===== config.mk =====
export PLATFORM = ihp-sg13g2
export DESIGN_NAME = tx_flow_shaper
export DESIGN_NICKNAME = d
export VERILOG_FILES = /design/src/rtl/tx_flow_shaper.sv
export SDC_FILE = /design/constraint.sdc
export NUM_CORES = 1
export LEC_CHECK = 0
export BUFFER_PORTS_ARGS = -buffer_cell sg13g2_buf_2
export CORE_MARGIN = 25
export CORE_UTILIZATION = 47
export CTS_CLUSTER_SIZE = 4
export DETAILED_ROUTE_END_ITERATION = 10
export PLACE_DENSITY = 0.8
export REMOVE_ABC_BUFFERS = 1
export SETUP_SLACK_MARGIN = 0.05
export SYNTH_ARGS = -nofsm -noshare
export SYNTH_HDL_FRONTEND = slang
export SYNTH_SLANG_ARGS = --single-unit

===== constraint.sdc =====
create_clock -name i_sys_clk -period 4.55 [get_ports i_sys_clk]
set_input_delay 0.2275 -clock i_sys_clk [delete_from_list [all_inputs] [get_ports i_sys_clk]]
set_output_delay 0.2275 -clock i_sys_clk [all_outputs]
set_load 0.05 [all_outputs]

===== src/rtl/tx_flow_shaper.sv =====
// tx_flow_shaper: frame-atomic deficit token-bucket rate limiter on the tx
// port-management stream. Credit refills by (port rate base >> fraction select)
// bytes on each internal tick. A frame starts only while credit > 0 and always
// completes, so credit may dip negative mid-frame.
// Optional feature macro: TX_SHAPER_STATS_EN enables the o_send_byte and
// o_stall_cycle counters; without it both read 0 and their registers are removed.
module tx_flow_shaper #(
  parameter int REG_DATA_WIDTH      = 32,
  parameter int PORT_MNG_DATA_WIDTH = 128,
  parameter int TICK_CYCLES         = 800,
  parameter int CREDIT_MAX          = 16384,
  parameter int CREDIT_WIDTH        = 20
) (
  input  logic                               i_sys_clk,
  input  logic                               i_sys_rst,
  input  logic [REG_DATA_WIDTH-1:0]          i_port_rate,
  input  logic [REG_DATA_WIDTH-1:0]          i_flow_ctrl_select,
  input  logic                               i_cnt_clr,
  input  logic [PORT_MNG_DATA_WIDTH-1:0]     i_flow_data,
  input  logic [PORT_MNG_DATA_WIDTH/8-1:0]   i_flow_data_keep,
  input  logic                               i_flow_valid,
  output logic                               o_flow_ready,
  input  logic                               i_flow_last,
  output logic [PORT_MNG_DATA_WIDTH-1:0]     o_flow_data,
  output logic [PORT_MNG_DATA_WIDTH/8-1:0]   o_flow_data_keep,
  output logic                               o_flow_valid,
  input  logic                               i_flow_ready,
  output logic                               o_flow_last,
  output logic [31:0]                        o_send_package,
  output logic [31:0]                        o_send_byte,
  output logic [31:0]                        o_stall_cycle,
  output logic signed [CREDIT_WIDTH-1:0]     o_credit
);

  localparam int KEEP_W = PORT_MNG_DATA_WIDTH / 8;
  localparam int CNT_W  = $clog2(KEEP_W + 1);
  localparam int TICK_W = $clog2(TICK_CYCLES);
  // Two guard bits cover credit + refill - beat without overflow.
  localparam int SUM_W  = CREDIT_WIDTH + 2;
  localparam logic signed [SUM_W-1:0] CREDIT_MAX_S = SUM_W'(CREDIT_MAX);
  localparam logic signed [SUM_W-1:0] CREDIT_MIN_S = {3'b111, {(CREDIT_WIDTH-1){1'b0}}};

  typedef enum logic [0:0] {ST_IDLE = 1'b0, ST_XFER = 1'b1} state_t;

  state_t                          state_r, state_next_s;
  logic [TICK_W-1:0]               tick_cnt_r;
  logic                            tick_s;
  logic signed [CREDIT_WIDTH-1:0]  credit_r, credit_next_s;
  logic [13:0]                     base_s, refill_s;
  logic [CNT_W-1:0]                beat_bytes_s;
  logic signed [SUM_W-1:0]         credit_ext_s, refill_ext_s, beat_ext_s, sum_s;
  logic                            credit_pos_s;
  logic                            hs_s;
  logic                            stall_inc_s;
  logic [31:0]                     send_pkg_r;

  function automatic logic [CNT_W-1:0] popcount(input logic [KEEP_W-1:0] v);
    logic [CNT_W-1:0] c;
    c = '0;
    for (int i = 0; i < KEEP_W; i++) begin
      c = c + CNT_W'(v[i]);
    end
    return c;
  endfunction

  assign tick_s       = (tick_cnt_r == TICK_W'(TICK_CYCLES - 1));
  assign credit_pos_s = ~credit_r[CREDIT_WIDTH-1] && (credit_r != '0);
  assign o_credit     = credit_r;
  assign o_send_package = send_pkg_r;

  // Free-running refill tick counter, wraps at TICK_CYCLES-1.
  always_ff @(posedge i_sys_clk or negedge i_sys_rst) begin
    if (!i_sys_rst) begin
      tick_cnt_r <= '0;
    end else if (tick_s) begin
      tick_cnt_r <= '0;
    end else begin
      tick_cnt_r <= tick_cnt_r + TICK_W'(1);
    end
  end

  // Refill amount and signed credit arithmetic with ceiling/floor saturation.
  always_comb begin
    base_s = 14'd0;
    case (i_port_rate[1:0])
      2'b00:   base_s = 14'd100;
      2'b01:   base_s = 14'd1000;
      2'b10:   base_s = 14'd2500;
      2'b11:   base_s = 14'd10000;
      default: base_s = 14'd0;
    endcase
    if (tick_s) begin
      refill_s = base_s >> i_flow_ctrl_select[1:0];
    end else begin
      refill_s = 14'd0;
    end
    if (hs_s) begin
      beat_bytes_s = popcount(i_flow_data_keep);
    end else begin
      beat_bytes_s = '0;
    end
    credit_ext_s = SUM_W'(credit_r);
    refill_ext_s = $signed({{(SUM_W-14){1'b0}}, refill_s});
    beat_ext_s   = $signed({{(SUM_W-CNT_W){1'b0}}, beat_bytes_s});
    sum_s        = credit_ext_s + refill_ext_s - beat_ext_s;
    if (sum_s > CREDIT_MAX_S) begin
      credit_next_s = CREDIT_MAX_S[CREDIT_WIDTH-1:0];
    end else if (sum_s < CREDIT_MIN_S) begin
      credit_next_s = CREDIT_MIN_S[CREDIT_WIDTH-1:0];
    end else begin
      credit_next_s = sum_s[CREDIT_WIDTH-1:0];
    end
  end

  // Credit register.
  always_ff @(posedge i_sys_clk or negedge i_sys_rst) begin
    if (!i_sys_rst) begin
      credit_r <= '0;
    end else begin
      credit_r <= credit_next_s;
    end
  end

  // FSM state register.
  always_ff @(posedge i_sys_clk or negedge i_sys_rst) begin
    if (!i_sys_rst) begin
      state_r <= ST_IDLE;
    end else begin
      state_r <= state_next_s;
    end
  end

  // FSM next state and stream outputs; XFER is a zero-latency pass-through.
  always_comb begin
    state_next_s     = state_r;
    o_flow_valid     = 1'b0;
    o_flow_ready     = 1'b0;
    o_flow_data      = '0;
    o_flow_data_keep = '0;
    o_flow_last      = 1'b0;
    hs_s             = 1'b0;
    stall_inc_s      = 1'b0;
    case (state_r)
      ST_IDLE: begin
        if (i_flow_valid && credit_pos_s) begin
          state_next_s = ST_XFER;
        end else if (i_flow_valid) begin
          stall_inc_s = 1'b1;
        end else begin
          state_next_s = ST_IDLE;
        end
      end
      ST_XFER: begin
        o_flow_data      = i_flow_data;
        o_flow_data_keep = i_flow_data_keep;
        o_flow_last      = i_flow_last;
        o_flow_valid     = i_flow_valid;
        o_flow_ready     = i_flow_ready;
        hs_s             = i_flow_valid && i_flow_ready;
        if (hs_s && i_flow_last) begin
          state_next_s = ST_IDLE;
        end else begin
          state_next_s = ST_XFER;
        end
      end
      default: begin
        state_next_s = ST_IDLE;
      end
    endcase
  end

  // Frame counter; clear wins over a same-cycle increment.
  always_ff @(posedge i_sys_clk or negedge i_sys_rst) begin
    if (!i_sys_rst) begin
      send_pkg_r <= 32'd0;
    end else if (i_cnt_clr) begin
      send_pkg_r <= 32'd0;
    end else if (hs_s && i_flow_last) begin
      send_pkg_r <= send_pkg_r + 32'd1;
    end else begin
      send_pkg_r <= send_pkg_r;
    end
  end

`ifdef TX_SHAPER_STATS_EN
  logic [31:0] send_byte_r, stall_r;
  logic        unused_s;
  assign unused_s = ^{i_port_rate[REG_DATA_WIDTH-1:2], i_flow_ctrl_select[REG_DATA_WIDTH-1:2]};
  assign o_send_byte   = send_byte_r;
  assign o_stall_cycle = stall_r;

  // Byte and credit-stall statistics; clear wins over increments.
  always_ff @(posedge i_sys_clk or negedge i_sys_rst) begin
    if (!i_sys_rst) begin
      send_byte_r <= 32'd0;
      stall_r     <= 32'd0;
    end else if (i_cnt_clr) begin
      send_byte_r <= 32'd0;
      stall_r     <= 32'd0;
    end else begin
      send_byte_r <= send_byte_r + 32'(beat_bytes_s);
      stall_r     <= stall_r + 32'(stall_inc_s);
    end
  end
`else
  logic unused_s;
  assign unused_s = ^{i_port_rate[REG_DATA_WIDTH-1:2], i_flow_ctrl_select[REG_DATA_WIDTH-1:2],
                      stall_inc_s};
  assign o_send_byte   = 32'd0;
  assign o_stall_cycle = 32'd0;
`endif

endmodule


==> reports/summary.txt <==
Share of synthesized cell area in and, or, nand and nor gates: 0.3904
R2R depth: 19
GRT Overall Usage: 0.1200
Worst path cell trace: buf_2 -> xnor2_1 -> xnor2_1 -> xnor2_1 -> xnor2_1 -> xnor2_1 -> nand4_1 -> nand4_1 -> nor2_1 -> mux2_1 -> nor4_1 -> a221oi_1 -> a21o_2 -> a221oi_1 -> mux2_1 -> xnor2_1 -> nor4_2 -> and4_1 -> a21oi_2 -> buf_2 -> nor2_1
Outcome: finished with violations
Critical-path top delay cell: a221oi_1
Max_cap viols: 0
Number of fill cells: 1,421
Die Wd: 213.8 um
WL final: 42.79 mm
Port buffer count: 352
Highest-count cells in the layout ignoring fill and taps: buf_2 (353), and2_1 (167), nor2_1 (112)
Max-fanout violation count: 1
Min-delay worst type: primary input to register
Wirelength per Cell: 30.52 um
Crit path max fanout: 8
Inst Count DP: 1,384
Cell type with the highest aggregate area in the netlist: dfrbpq_1
Final worst clock skew: 0.008737 ns
Clock sinks: 63
Synth top area cells: dfrbpq_1 (24%), and2_1 (12%), xnor2_1 (8.2%)
Avg Inst Size Synth: 12.03 um2
Tap Count: 0
P per Cell Area: 291.0 nW/um2
Antenna violations before repair: 0
Most common flop cell mapped by yosys: dfrbpq_1
Grt ovf: 0
Largest family of logic cells by synthesized area: simple AND/OR/NAND/NOR gates
CTS Hold Bufs: 0
Setup TNS: 0 ns
Final slew viol count: 0
Worst Setup Start Kind: primary input
Core ar.: 25,910 um2
Slew margin rel.: 0.8323
XOR/XNOR Fraction of Synth Area: 0.1186
Vias/cell: 5.584
Clock buffer count from CTS: 17
Seq/Total Area, Yosys: 0.2449
Ant. Diodes: 0
Final #Nets: 1,617
Crit share post-route: 0.8911
Setup repair bufs after CTS: 0
Final Hold Fails: 0
Vias after detailed routing: 7,829
Most common cell after layout, fill and taps aside: buf_2
FF+latch area: 3086 um2
Fmax: 246.6 MHz
I/O Pins: 477
Cell Rows: 42
Detail Route Antenna Nets: 0
Hpwl dp: 37.35 mm
RePlAce Congestion: 0.8134
Hold depth: 2
Violated checks: max-fanout violations
Largest net degree at the start of global routing: 17
Minimum clock period: 4.055 ns
# setup viols final: 0
Compound-Gate Fraction of Synth Area: 0.1166
Synth Cell Area: 12,600 um2
Residual DRC: 0
Initial core utilization: 0.4865
Leak: 702.1 nW
Post-Layout Cell Count: 1,402
Vias in the first global route: 7,954
Worst endpoint data arrival time: 4.21 ns
Cells after Synth: 1,048
Post-CTS resize count: 0
Clk buf depth: 2
Crit end category: register
Worst EP required: 4.71 ns
Final Util: 0.6293
Footprint of the multi-input gates: 8185 um2
Area grow syn2layout: 29.35%
Share of cells above drive strength 1: 0.2839
Crit path kind: primary input to register
Worst-Skew Late Latency: 0.29 ns
Synth warn: 1
Biggest cell delay along the critical path: 0.37 ns
Root Buffer: buf_8
Tightest Pin Transition: 0.4204 ns
Die height: 213.8 um
Mux contribution to synthesized area: 0.02375
Register bit total from synthesis: 63
TritonRoute pass-1 iters: 4
Cell variety after synth: 40
Cell mode on critical path: xnor2_1
CTS tree: built
Unrepaired setup endpoints after global routing: false
Die area: 45,700 um2
DRT iter0 DRCs: 424
VDD IR max: 4.265 mV
Clock transition at path regs: 0.03 ns
Synth top area share: 0.2449
H-tree depth: 4
WHS: 0.08982 ns
First-pass GRT wire length: 60.39 mm
==> power by group <==
part           internal, mW  total (mW)  switching, mW
combinational          1.02        3.02           2.00
sequential            0.906        1.00         0.0950
clock                 0.525       0.722          0.196
total                  2.45        4.74           2.29
==> stage by stage <==
step                power, mW  worst slack, ns  area [um2]
floorplan               3.172           0.1316       11910
global placement        3.963           0.3464       15550
detailed placement      3.991           0.2058       15550
CTS                     4.733           0.5041       16300
global route            5.010           0.1163       16300
finish                  4.744           0.4955       16300
==> sequential cells by signal (all words and copies together) (netlist names) <==
register,cells
o_credit,20
o_send_package,32
state_r,1
tick_cnt_r,10
==> critical path: cells and delay by family <==
kind                   cells  cell delay (ns)
XOR/XNOR                   6             1.36
buffers and inverters      2             0.27
AND/OR/NAND/NOR            7             1.07
multiplexers               2             0.38
AO/OA/AOI/OAI              4             0.91
==> worst paths after layout <==
check | to | slack, ns | from
max reg2reg | o_credit[3] | 0.62 | tick_cnt_r[0]
max | o_credit[3] | 0.50 | i_flow_data_keep[7]
min reg2reg | tick_cnt_r[3] | 0.28 | tick_cnt_r[3]
min | o_send_package[23] | 0.09 | i_cnt_clr
max in group asynchronous | o_send_package[2] | 3.71 | i_sys_rst
min in group asynchronous | o_credit[12] | 0.19 | i_sys_rst
==> synth_stat cells (5+ instances only) <==
master    count
a21o_1       11
a21oi_1      50
a21oi_2       6
a221oi_1     13
a22oi_1      13
and2_1      167
and3_1        5
and4_1       10
buf_1       121
buf_2         9
buf_4         5
buf_8         5
dfrbpq_1     63
inv_1        31
mux2_1       10
nand2_1      75
nand2b_1     21
nand3_1      33
nand4_1      15
nor2_1      112
nor2_2        9
nor2b_1      21
nor3_1       31
nor4_1       17
o21ai_1      49
or2_1        12
or3_1         6
or4_1         6
xnor2_1      71
xor2_1       32
==> metal layers <==
layer   up-vias  wire length [um]  track usage
Metal1     4082                 -            -
Metal2     3596             21260       0.2784
Metal3      147             20580       0.2074
Metal4        4               941     0.001061
Metal5        -                16            0
==> cell type report <==
class,count,share of cell area
clock inverter,1,0.0003339
tie,64,0.02849
sequential,63,0.1893
inverter,32,0.01079
clock buffer,17,0.04596
timing repair buffer,413,0.2231
multi-input combinational,812,0.5020
==> kinds of logic after synthesis <==
kind of cell              count (synthesis)
AOI/OAI and AO/OA                       143
xor gates and xnor gates                103
DFF                                      63
muxes                                    15
buffers and inverters                   172
and+or+nand+nor                         551
other                                     1
(Power assumes the default switching activity.)
